<file path="src/rtl/tdp18k_pkg.sv">
// Shared types and constants for the TDP18K preload sequencer.
package tdp18k_pkg;

  localparam int DATA_W    = 18;
  localparam int ADDR_W    = 10;
  localparam int ID_W      = 20;
  localparam int ID_HALF_W = 10;
  localparam int PL_ADDR_W = 32;
  localparam int ID_HI_LSB = 22;
  localparam int ID_LO_LSB = 12;

  typedef enum logic [2:0] {
    ST_IDLE,
    ST_WRITE,
    ST_RD,
    ST_DRAIN,
    ST_CMP
  } state_e;

  // Sequence parameters captured on START.
  typedef struct packed {
    logic              bcast;
    logic [ID_W-1:0]   id;
    logic [ADDR_W-1:0] last_addr;
  } cfg_t;

  // Broadcast leaves both ID fields zero so every RAM decodes the row.
  function automatic logic [PL_ADDR_W-1:0] pl_addr(cfg_t cfg, logic [ADDR_W-1:0] row);
    logic [PL_ADDR_W-1:0] a;
    a = '0;
    a[ADDR_W-1:0] = row;
    if (!cfg.bcast) begin
      a[ID_HI_LSB +: ID_HALF_W] = cfg.id[ID_W-1:ID_HALF_W];
      a[ID_LO_LSB +: ID_HALF_W] = cfg.id[ID_HALF_W-1:0];
    end
    return a;
  endfunction

endpackage

</file>
<file path="src/rtl/tdp18k_preload_ctl_if.sv">
// Init-word stream plus the primitive's preload port, as seen by the sequencer.
interface tdp18k_preload_ctl_if;
  import tdp18k_pkg::*;

  logic [DATA_W-1:0]    S_DATA_i;
  logic                 S_VALID_i;
  logic                 S_READY_o;
  logic                 PL_INIT_o;
  logic                 PL_ENA_o;
  logic                 PL_WEN_o;
  logic                 PL_REN_o;
  logic [PL_ADDR_W-1:0] PL_ADDR_o;
  logic [DATA_W-1:0]    PL_DATA_o;
  logic [DATA_W-1:0]    PL_DATA_IN_i;

  modport slave (
    input  S_DATA_i, S_VALID_i, PL_DATA_IN_i,
    output S_READY_o, PL_INIT_o, PL_ENA_o, PL_WEN_o, PL_REN_o, PL_ADDR_o, PL_DATA_o
  );

  modport master (
    output S_DATA_i, S_VALID_i, PL_DATA_IN_i,
    input  S_READY_o, PL_INIT_o, PL_ENA_o, PL_WEN_o, PL_REN_o, PL_ADDR_o, PL_DATA_o
  );

endinterface

</file>
<file path="src/rtl/tdp18k_preload_sum.sv">
// Modulo-2^DATA_W accumulator with synchronous clear; sum_nxt_o is the value after this edge.
module tdp18k_preload_sum
  import tdp18k_pkg::*;
(
  input  logic              CLK_i,
  input  logic              RST_ni,
  input  logic              clr_i,
  input  logic              en_i,
  input  logic [DATA_W-1:0] add_i,
  output logic [DATA_W-1:0] sum_o,
  output logic [DATA_W-1:0] sum_nxt_o
);

  logic [DATA_W-1:0] sum_q, sum_d;

  always_comb begin
    sum_d = sum_q;
    if (clr_i)     sum_d = '0;
    else if (en_i) sum_d = sum_q + add_i;
  end

  always_ff @(posedge CLK_i or negedge RST_ni) begin
    if (!RST_ni) sum_q <= '0;
    else         sum_q <= sum_d;
  end

  assign sum_o     = sum_q;
  assign sum_nxt_o = sum_d;

endmodule

</file>
<file path="src/rtl/tdp18k_preload_ctl.sv">
// TDP18K preload sequencer: streams init words into consecutive rows of one RAM or all RAMs.
// Define TDP18K_PRELOAD_VERIFY_EN to add readback of the rows and a checksum compare (ERR_o).
module tdp18k_preload_ctl
  import tdp18k_pkg::*;
(
  input  logic              CLK_i,
  input  logic              RST_ni,
  input  logic              START_i,
  input  logic              BCAST_i,
  input  logic [ID_W-1:0]   TARGET_ID_i,
  input  logic [ADDR_W-1:0] LAST_ADDR_i,
  output logic              BUSY_o,
  output logic              DONE_o,
  output logic              ERR_o,
  tdp18k_preload_ctl_if.slave pl
);

  state_e               state_q, state_d;
  cfg_t                 cfg_q, cfg_d;
  logic [ADDR_W-1:0]    row_q, row_d;
  logic                 busy_q, busy_d;
  logic                 done_q, done_d;
  logic                 wen_q, wen_d;
  logic [PL_ADDR_W-1:0] addr_q, addr_d;
  logic [DATA_W-1:0]    data_q, data_d;
  logic                 accept, last_row, sum_clr;
  logic [DATA_W-1:0]    wsum, wsum_nxt_unused;

  assign accept   = (state_q == ST_WRITE) && pl.S_VALID_i;
  assign last_row = (row_q == cfg_q.last_addr);

`ifdef TDP18K_PRELOAD_VERIFY_EN
  logic              err_q, err_d;
  logic              ren_d;
  // [0] read issued this cycle (PL_REN_o), [1] readback word present on PL_DATA_IN_i
  logic [1:0]        vld_pipe_q, vld_pipe_d;
  logic [DATA_W-1:0] rsum_nxt, rsum_unused;
`endif

  always_comb begin
    state_d = state_q;
    cfg_d   = cfg_q;
    row_d   = row_q;
    done_d  = 1'b0;
    wen_d   = 1'b0;
    addr_d  = addr_q;
    data_d  = data_q;
    sum_clr = 1'b0;
`ifdef TDP18K_PRELOAD_VERIFY_EN
    err_d   = err_q;
    ren_d   = 1'b0;
`endif
    case (state_q)
      ST_IDLE: begin
        if (START_i) begin
          cfg_d.bcast     = BCAST_i;
          cfg_d.id        = TARGET_ID_i;
          cfg_d.last_addr = LAST_ADDR_i;
          row_d           = '0;
          sum_clr         = 1'b1;
          state_d         = ST_WRITE;
`ifdef TDP18K_PRELOAD_VERIFY_EN
          err_d           = 1'b0;
`endif
        end
      end
      ST_WRITE: begin
        if (accept) begin
          wen_d  = 1'b1;
          addr_d = pl_addr(cfg_q, row_q);
          data_d = pl.S_DATA_i;
          if (last_row) begin
            row_d = '0;
`ifdef TDP18K_PRELOAD_VERIFY_EN
            if (cfg_q.bcast) begin
              state_d = ST_IDLE;
              done_d  = 1'b1;
            end else begin
              state_d = ST_RD;
            end
`else
            state_d = ST_IDLE;
            done_d  = 1'b1;
`endif
          end else begin
            row_d = row_q + 1'b1;
          end
        end
      end
`ifdef TDP18K_PRELOAD_VERIFY_EN
      ST_RD: begin
        ren_d  = 1'b1;
        addr_d = pl_addr(cfg_q, row_q);
        if (last_row) state_d = ST_DRAIN;
        else          row_d   = row_q + 1'b1;
      end
      ST_DRAIN: state_d = ST_CMP;
      ST_CMP: begin
        // The last readback word lands this cycle, so compare the post-edge sum.
        state_d = ST_IDLE;
        if (rsum_nxt == wsum) done_d = 1'b1;
        else                  err_d  = 1'b1;
      end
`endif
      default: state_d = ST_IDLE;
    endcase
  end

  // Busy covers the cycle after leaving the last state so the final write/DONE sit under PL_ENA_o.
  assign busy_d = (state_q != ST_IDLE) || (state_d != ST_IDLE);

  always_ff @(posedge CLK_i or negedge RST_ni) begin
    if (!RST_ni) begin
      state_q <= ST_IDLE;
      cfg_q   <= '0;
      row_q   <= '0;
      busy_q  <= 1'b0;
      done_q  <= 1'b0;
      wen_q   <= 1'b0;
      addr_q  <= '0;
      data_q  <= '0;
    end else begin
      state_q <= state_d;
      cfg_q   <= cfg_d;
      row_q   <= row_d;
      busy_q  <= busy_d;
      done_q  <= done_d;
      wen_q   <= wen_d;
      addr_q  <= addr_d;
      data_q  <= data_d;
    end
  end

  tdp18k_preload_sum u_wsum (
    .CLK_i     (CLK_i),
    .RST_ni    (RST_ni),
    .clr_i     (sum_clr),
    .en_i      (accept),
    .add_i     (pl.S_DATA_i),
    .sum_o     (wsum),
    .sum_nxt_o (wsum_nxt_unused)
  );

`ifdef TDP18K_PRELOAD_VERIFY_EN
  assign vld_pipe_d = {vld_pipe_q[0], ren_d};

  always_ff @(posedge CLK_i or negedge RST_ni) begin
    if (!RST_ni) begin
      err_q      <= 1'b0;
      vld_pipe_q <= '0;
    end else begin
      err_q      <= err_d;
      vld_pipe_q <= vld_pipe_d;
    end
  end

  tdp18k_preload_sum u_rsum (
    .CLK_i     (CLK_i),
    .RST_ni    (RST_ni),
    .clr_i     (sum_clr),
    .en_i      (vld_pipe_q[1]),
    .add_i     (pl.PL_DATA_IN_i),
    .sum_o     (rsum_unused),
    .sum_nxt_o (rsum_nxt)
  );

  assign pl.PL_REN_o = vld_pipe_q[0];
  assign ERR_o       = err_q;
`else
  logic unused_ok;
  assign unused_ok   = ^{pl.PL_DATA_IN_i, wsum};
  assign pl.PL_REN_o = 1'b0;
  assign ERR_o       = 1'b0;
`endif

  assign BUSY_o       = busy_q;
  assign DONE_o       = done_q;
  assign pl.S_READY_o = (state_q == ST_WRITE);
  assign pl.PL_ENA_o  = busy_q;
  assign pl.PL_INIT_o = busy_q & cfg_q.bcast;
  assign pl.PL_WEN_o  = wen_q;
  assign pl.PL_ADDR_o = addr_q;
  assign pl.PL_DATA_o = data_q;

endmodule

</file>
<file path="src/flat_wrapper.sv">
// flat-port wrapper written by rule: the top's interface ports become plain ports
module tdp18k_preload_ctl_flat import tdp18k_pkg::*;
  (CLK_i, RST_ni, START_i, BCAST_i, TARGET_ID_i, LAST_ADDR_i, BUSY_o, DONE_o, ERR_o, pl_S_DATA_i, pl_S_VALID_i, pl_PL_DATA_IN_i, pl_S_READY_o, pl_PL_INIT_o, pl_PL_ENA_o, pl_PL_WEN_o, pl_PL_REN_o, pl_PL_ADDR_o, pl_PL_DATA_o);
  tdp18k_preload_ctl_if pl_i ();
  input  logic CLK_i;
  input  logic RST_ni;
  input  logic START_i;
  input  logic BCAST_i;
  input  logic [ID_W-1:0] TARGET_ID_i;
  input  logic [ADDR_W-1:0] LAST_ADDR_i;
  output logic BUSY_o;
  output logic DONE_o;
  output logic ERR_o;
  input wire logic [$bits(pl_i.S_DATA_i)-1:0] pl_S_DATA_i;
  input wire logic [$bits(pl_i.S_VALID_i)-1:0] pl_S_VALID_i;
  input wire logic [$bits(pl_i.PL_DATA_IN_i)-1:0] pl_PL_DATA_IN_i;
  output wire logic [$bits(pl_i.S_READY_o)-1:0] pl_S_READY_o;
  output wire logic [$bits(pl_i.PL_INIT_o)-1:0] pl_PL_INIT_o;
  output wire logic [$bits(pl_i.PL_ENA_o)-1:0] pl_PL_ENA_o;
  output wire logic [$bits(pl_i.PL_WEN_o)-1:0] pl_PL_WEN_o;
  output wire logic [$bits(pl_i.PL_REN_o)-1:0] pl_PL_REN_o;
  output wire logic [$bits(pl_i.PL_ADDR_o)-1:0] pl_PL_ADDR_o;
  output wire logic [$bits(pl_i.PL_DATA_o)-1:0] pl_PL_DATA_o;
  assign pl_i.S_DATA_i = pl_S_DATA_i;
  assign pl_i.S_VALID_i = pl_S_VALID_i;
  assign pl_i.PL_DATA_IN_i = pl_PL_DATA_IN_i;
  assign pl_S_READY_o = pl_i.S_READY_o;
  assign pl_PL_INIT_o = pl_i.PL_INIT_o;
  assign pl_PL_ENA_o = pl_i.PL_ENA_o;
  assign pl_PL_WEN_o = pl_i.PL_WEN_o;
  assign pl_PL_REN_o = pl_i.PL_REN_o;
  assign pl_PL_ADDR_o = pl_i.PL_ADDR_o;
  assign pl_PL_DATA_o = pl_i.PL_DATA_o;
  tdp18k_preload_ctl u_core (.CLK_i(CLK_i), .RST_ni(RST_ni), .START_i(START_i), .BCAST_i(BCAST_i), .TARGET_ID_i(TARGET_ID_i), .LAST_ADDR_i(LAST_ADDR_i), .BUSY_o(BUSY_o), .DONE_o(DONE_o), .ERR_o(ERR_o), .pl(pl_i));
endmodule
</file>
<file path="config.mk">
export PLATFORM = asap7
export DESIGN_NAME = tdp18k_preload_ctl_flat
export DESIGN_NICKNAME = d
export VERILOG_FILES = /design/src/rtl/tdp18k_pkg.sv /design/src/rtl/tdp18k_preload_ctl_if.sv /design/src/rtl/tdp18k_preload_sum.sv /design/src/rtl/tdp18k_preload_ctl.sv /design/src/flat_wrapper.sv
export SDC_FILE = /design/constraint.sdc
export NUM_CORES = 1
export LEC_CHECK = 0
export BUFFER_PORTS_ARGS = -buffer_cell BUFx3_ASAP7_75t_R
export CORE_MARGIN = 1.2
export CORE_UTILIZATION = 35
export CORNER = TC
export CTS_BUF_LIST = BUFx4_ASAP7_75t_R BUFx8_ASAP7_75t_R BUFx16f_ASAP7_75t_R
export CTS_CLUSTER_SIZE = 25
export DETAILED_ROUTE_END_ITERATION = 10
export PLACE_DENSITY = 0.63
export SETUP_SLACK_MARGIN = 15.0
export SYNTH_ARGS = -nofsm -noshare
export SYNTH_HDL_FRONTEND = slang
export SYNTH_SLANG_ARGS = --single-unit
export TNS_END_PERCENT = 5
</file>
<file path="constraint.sdc">
# times in ps, capacitances in fF
create_clock -name CLK_i -period 590 [get_ports CLK_i]
set_input_delay 29.5 -clock CLK_i [delete_from_list [all_inputs] [get_ports CLK_i]]
set_output_delay 29.5 -clock CLK_i [all_outputs]
set_load 2 [all_outputs]
</file>
==> flow_summary.yaml, run 1 <==
outcome:
  run_status: "finished clean"
detailed_routing:
  wl_m4_um: 132
  drtIter0Drc: 87
  drc: 0
  drt-wirelength-per-cell_um: 1.69
  viasPerCell: 5.91
  vias: 4536
  routed_wl_mm: 1.29
  firstDrtPassIters: 4
  wl_m3_um: 624
  drt-m2-wl_um: 482
  antenna_left: 0
critical_path:
  worstSetupEndpointType: "register"
  worstPathArrival_ps: 446
  timing_worst_setup_path_type: "reg -> reg"
  ff2ff_setup_slack_ps: 193
  crit_path_max_fanout: 39
  critPathRequiredTime_ps: 639
  startpoint_type: "register"
timing:
  slew_headroom_pct: 40.4
  max_slew.worst_pin.slew_ps: 191
  fin_tns_setup_ps: 0
  period_minus_slack_ps: 397
  fin_skew_ps: 4.50
  finalSetupViolations: 0
  slew_viol_final: 0
  hold_viol: 0
  rsz0062_at_grt: "no"
  fin_crit_sh_pct: 67.3
  fmax_ghz: 2.52
synth:
  netlist_area_um2: 61.2
  avgSynthCellArea_um2: 0.154
  synth_top_area_cell: "DFFASRHQNx1"
  seq_area_frac_synth_pct: 57.6
  synth_top_area_share_pct: 57.6
  yosys_warnings: 1
  ys_types: 29
  ys_ff_latch: 93
  synth_area_leaders: "DFFASRHQNx1 (58%), AO21x1 (6.0%), INVx1 (4.2%)"
  synthCells: 398
power_and_ir_drop:
  leakage_nw: 55.5
  irDropWorstVdd_mv: 1.52
  power_density_nw_per_um2: 5510
  finalPower_w: 0.000457
clock_tree:
  path_clk_slew_ps: 27
  ctsLongestPathBuffers: 2
  cts-root-buf: "BUFx4"
  cts_sinks: 93
  htree_levels: 3
  clk_latency_ps: 66
  cts_buffers: 9
  cts_setup_buffers: 0
  cts_tree: "built"
  cts_resized: 0
placement:
  port_buffers: 106
  gp_congestion: 0.548
  hpwlAfterDp_um: 890
global_route:
  grt_overflow: 0
  grt_pass1_wl_mm: 2.12
  grt_pass1_vias: 4447
  grt_use_total_pct: 6.64
  grt_max_degree: 46
floorplanning:
  die_h_um: 15.6
  core_um2: 171
  start_util_pct: 35.9
  dieWidth_um: 15.6
  num_rows: 48
  io_pins: 129
  die_area_um2: 244
final_layout:
  layout_common_cells: "BUFx3 (108), DFFASRHQNx1 (93), TIEHIx1 (93)"
  nets: 738
  drive_gt1_share_pct: 38.2
  num_antenna_cells: 0
  syn_to_final_growth_pct: 35.6
  mostFrequentLayoutCell: "BUFx3"
flow_run:
  max-cap-violations: 0
hold_path:
  hp-class: "in -> async"
-- critical path: stages, from the launching register on --
cell         delay, ps
DFFASRHQNx1         99
INVx2               69
NAND2x1             24
INVx2               85
AND5x1              59
OA21x2              22
AO21x1              15
-- final timing paths --
path	start	endpoint	cells past startpoint
max reg2reg	u_core.state_q[0]	u_core.row_q[9]	6
min reg2reg	u_core.pl.PL_ADDR_o[23]	u_core.pl.PL_ADDR_o[23]	1
max in group asynchronous	RST_ni	u_core.pl.PL_ADDR_o[31]	4
min in group CLK_i	START_i	u_core.BUSY_o	3
max	u_core.state_q[0]	u_core.row_q[9]	6
min	RST_ni	u_core.pl.PL_ADDR_o[19]	3
-- sequential cells by signal, indices dropped and copies added (netlist names) --
name	count
u_core.BUSY_o	1
u_core.DONE_o	1
u_core.cfg_q	31
u_core.pl.PL_ADDR_o	30
u_core.pl.PL_DATA_o	18
u_core.pl.PL_WEN_o	1
u_core.row_q	10
u_core.state_q	1
-- cell usage after synthesis, drive strengths merged --
library cell / number
AND3: 24
INV: 60
AO22: 1
AND5: 1
AND2: 3
AOI21: 1
OA21: 25
AO21: 44
AO32: 1
NOR2: 24
NAND2: 21
AND4: 2
TIELO: 1
DFFASRHQN: 93
OAI21: 21
OR4: 5
TIEHI: 1
OR2: 2
OA211: 1
OR3: 28
XOR2: 11
BUF: 28
-- power breakdown --
group	internal [W]	total (W)	switching, W
registers	0.000192	0.000217	0.0000250
logic	0.0000788	0.000137	0.0000586
clock network	0.0000417	0.000103	0.0000609
total	0.000313	0.000457	0.000144
-- kinds of logic after synthesis --
family | after synthesis | share of synthesized area, %
DFF | 93 | 57.6
AOI/OAI and AO/OA | 94 | 15.3
other | 2 | 0.143
buffers and inverters | 88 | 7.93
and+or+nand+nor | 110 | 16.2
xor gates and xnor gates | 11 | 2.88
-- stage by stage --
step | setup WS [ps] | std cells | hold slack [ps] | area [um^2] | util [%]
floorplan | 326 | 493 | 8.34 | 65.4 | -
global placement | 198 | 669 | 53.0 | 75.4 | 44.2
detailed placement | 192 | 669 | 52.9 | 75.4 | 44.2
CTS | 189 | 767 | 2.15 | 83.0 | 48.6
global route | 173 | 767 | 0.801 | 83.0 | 48.6
finish | 193 | 767 | 2.42 | 83.0 | 48.6
-- routing by layer --
metal,vias up,part of all wire (%),track usage (%)
M7,-,0,0
M4,62,10,3.00
M6,0,0,0
M3,264,48,13.4
M1,1714,-,-
M5,0,4.1,1.94
M2,2496,37,14.2
-- layout make-up --
| cell class | instances | area (um^2) |
|---|---|---|
| flip-flops and latches | 93 | 35.3 |
| multi-input cells | 215 | 21.0 |
| repair buffers | 191 | 15.5 |
| well taps | 96 | 2.80 |
| clock inverters | 3 | 0.262 |
| inverters | 60 | 2.65 |
| clock buffers | 12 | 1.30 |
| tie cells | 97 | 4.24 |
| fillers | 888 | 87.7 |
-- timing repair --
action | CTS | global route
hold buffers | 83 | 0
setup endpoints to repair | 0 | 0
endpoints found under the hold margin | 98 | 0
Note: power is estimated with default switching activity, not from simulation.
==> run 2, diff against run 1 <==
--- a/config.mk
+++ b/config.mk
@@ -5,6 +5,7 @@
 export SDC_FILE = /design/constraint.sdc
 export NUM_CORES = 1
 export LEC_CHECK = 0
+export ABC_AREA = 1
 export BUFFER_PORTS_ARGS = -buffer_cell BUFx3_ASAP7_75t_R
 export CORE_MARGIN = 1.2
 export CORE_UTILIZATION = 35
@@ -12,7 +13,7 @@
 export CTS_BUF_LIST = BUFx4_ASAP7_75t_R BUFx8_ASAP7_75t_R BUFx16f_ASAP7_75t_R
 export CTS_CLUSTER_SIZE = 25
 export DETAILED_ROUTE_END_ITERATION = 10
-export PLACE_DENSITY = 0.63
+export PLACE_DENSITY = 0.65
 export SETUP_SLACK_MARGIN = 15.0
 export SYNTH_ARGS = -nofsm -noshare
 export SYNTH_HDL_FRONTEND = slang
==> constraint.sdc (replaced) <==
# times in ps, capacitances in fF
create_clock -name CLK_i -period 319 [get_ports CLK_i]
set_input_delay 15.95 -clock CLK_i [delete_from_list [all_inputs] [get_ports CLK_i]]
set_output_delay 15.95 -clock CLK_i [all_outputs]
set_load 2 [all_outputs]
==> run 2 against run 1 <==
Worst setup slack got worse by 150 ps. Core utilization increased by 1.1 points. Register-to-register slack got worse by 140 ps. Area after synthesis increased by 2.5%. Clock skew increased by 0.074 ps. Clock power increased by 87%. Total power increased by 94%. Via count increased by 4.5%. Critical path depth decreased by 4. Wire length increased by 6.2%. Combinational power increased by 120%. Critical path type is now reg -> out. Largest power group unchanged.
==> flow_summary.yaml, run 2 <==
synth:
  ys.flop_type: "DFFASRHQNx1"
  ys_ff_latch: 93
  yosys_warnings: 1
  synth_top_area_cell: "DFFASRHQNx1"
  seq_area_frac_synth_pct: 56.2
  synth_common_cells: "DFFASRHQNx1 (93), INVx1 (84), AO21x1 (83)"
  yosysMostFrequentCell: "DFFASRHQNx1"
  synthCells: 430
  async_reset_ff_share_pct: 100
  netlist_area_um2: 62.8
  ys_types: 28
  avgSynthCellArea_um2: 0.146
  synth_top_area_share_pct: 56.2
  synth_area_leaders: "DFFASRHQNx1 (56%), AO21x1 (12%), AND3x1 (9.2%)"
final_layout:
  seq_area_um2: 35.3
  largest_register: "u_core.cfg_q"
  fillers: 928
  multiInputGateArea_um2: 21.5
  nets: 807
  layout_common_cells: "BUFx2 (115), BUFx3 (112), DFFASRHQNx1 (93), TIEHIx1 (93), INVx1 (84)"
  fin_cells: 839
  mostFrequentLayoutCell: "BUFx2"
  num_antenna_cells: 0
  utilization_pct: 49.7
  drive_gt1_share_pct: 36.0
  largest_reg_flops: 31
  syn_to_final_growth_pct: 39.7
clock_tree:
  cts_sinks: 93
  clk_latency_ps: 65
  path_clk_slew_ps: 26
  cts_setup_buffers: 0
  htree_levels: 3
  cts_buffers: 9
  cts-root-buf: "BUFx4"
  ctsLongestPathBuffers: 2
  cts_tree: "built"
floorplanning:
  core_um2: 176
  start_util_pct: 35.6
  die_h_um: 15.8
  dieWidth_um: 15.8
  io_pins: 129
  die_area_um2: 249
  num_rows: 49
detailed_routing:
  routed_wl_mm: 1.37
  drtIter0Drc: 93
  drc: 0
  wl_m3_um: 703
  antenna_left: 0
  vias: 4742
  drt-wirelength-per-cell_um: 1.64
  viasPerCell: 5.65
  firstDrtPassIters: 4
  wl_m4_um: 106
  drt-m2-wl_um: 496
global_route:
  grt_overflow: 0
  grt_max_degree: 54
  grt_pass1_vias: 4785
  grt_pass1_wl_mm: 2.23
  grt_use_total_pct: 6.96
placement:
  port_buffers: 106
  hpwlAfterDp_um: 934
  gp_congestion: 0.534
  dpl.cell_count: 708
critical_path:
  crit_family: "flip-flops"
  timing_worst_setup_path_type: "reg -> out"
  crit_path_max_fanout: 22
  worstSetupEndpointType: "output port"
  startpoint_type: "register"
  worstPathArrival_ps: 256
  ff2ff_path_depth: 8
  critPathRequiredTime_ps: 303
  max_stage_delay_ps: 129
  critPathBufInv: 1
  cp_slowest_cell: "DFFASRHQNx1"
  cp_num_cells: 2
  worstPathCellList: "NOR2x1 -> BUFx3"
timing:
  fin_crit_sh_pct: 85.1
  finalSetupViolations: 0
  fin_skew_ps: 4.57
  hold_viol: 0
  fin_tns_setup_ps: 0
  max_slew.worst_pin.slew_ps: 248
  rsz0062_at_grt: "no"
  period_minus_slack_ps: 271
  slew_headroom_pct: 22.6
  slew_viol_final: 0
  fmax_ghz: 3.68
power_and_ir_drop:
  irDropWorstVdd_mv: 3.37
  leakage_nw: 62.0
  power_frac_clock_pct: 21.8
  finalPower_w: 0.000886
  swShare_pct: 34.0
  power_density_nw_per_um2: 10100
  power.share.sequential_pct: 43.6
  p_int_w: 0.000585
  comb_power_share_pct: 34.7
  power.net_switching_w: 0.000301
hold_path:
  hp-class: "in -> reg"
  hold_depth: 3
outcome:
  run_status: "finished clean"
flow_run:
  max-cap-violations: 0
-- run 2: changes by cell type after synthesis, sizes merged, moves of 9 or more --
cell	delta
AND3	+43
AO21	+39
INV	+26
NAND2	-11
NOR2	+10
OA21	-24
OAI21	-19
OR3	-28
XNOR2	+9
-- run 2: final timing paths --
| check | from | end | slack, ps |
|---|---|---|---|
| setup reg to reg | u_core.state_q[0] | u_core.row_q[5] | 53 |
| min in group asynchronous | RST_ni | u_core.row_q[2] | 13 |
| max in group asynchronous | RST_ni | u_core.pl.PL_ADDR_o[22] | 205 |
| hold / removal | pl_S_VALID_i | u_core.pl.PL_DATA_o[13] | 9 |
| setup / recovery | u_core.cfg_q[30] | pl_PL_INIT_o | 48 |
| hold reg to reg | u_core.cfg_q[21] | u_core.cfg_q[21] | 69 |
-- run 2: power groups by stage --
stage / Sequential, W / Combinational [W] / Clock (W)
5_1_grt: 0.000390 / 0.000323 / 0.000210
2_1_floorplan: 0.000384 / 0.000210 / 0
3_5_place_dp: 0.000395 / 0.000278 / 0
6_report: 0.000386 / 0.000307 / 0.000193
4_1_cts: 0.000387 / 0.000308 / 0.000199
3_3_place_gp: 0.000394 / 0.000276 / 0
-- run 2: per-stage QoR --
step	hold slack (ps)	instance area, um^2	setup WS [ps]
floorplan	-5.21	66.9	74.9
global placement	39.2	77.7	53.2
CTS	0.0713	87.5	40.3
finish	9.20	87.7	47.5
global route	4.45	87.7	28.3
detailed placement	39.6	77.7	53.3
-- run 2: kinds of logic (layout without fill, tap and decap cells) --
family | Yosys count | in the layout | share of synthesized area [%]
and+or+nand+nor | 117 | 117 | 17.6
buffers and inverters | 114 | 330 | 9.48
DFF | 93 | 93 | 56.2
AOI/OAI and AO/OA | 89 | 89 | 12.7
xor gates and xnor gates | 15 | 15 | 3.92
other | 2 | 97 | 0.139
-- run 2: what timing repair did --
action / CTS / global route
hold buffers: 113 / 2
hold endpoints to repair: 104 / 2
gates resized for setup: 0 / 0
-- run 2: per-layer routing --
metal	share of wire (%)	GRT usage (%)
M6	0	0
M5	4.8	2.38
M7	0	0
M4	7.7	2.41
M2	36	14.3
M3	51	14.8
-- run 2: area by class of cell --
type,instances,area share (%)
flip-flops and latches,93,40.2
multi-input cells,221,24.5
repair buffers,228,21.0
tie cells,97,4.84
inverters,86,4.36
well taps,98,3.26
clock buffers,12,1.56
clock inverters,4,0.299
-- run 2: worst min-delay path: cells and delay by family --
family	cells	cell delay, ps
buffers and inverters	1	31
AND/OR/NAND/NOR	1	25
AO/OA/AOI/OAI	1	17
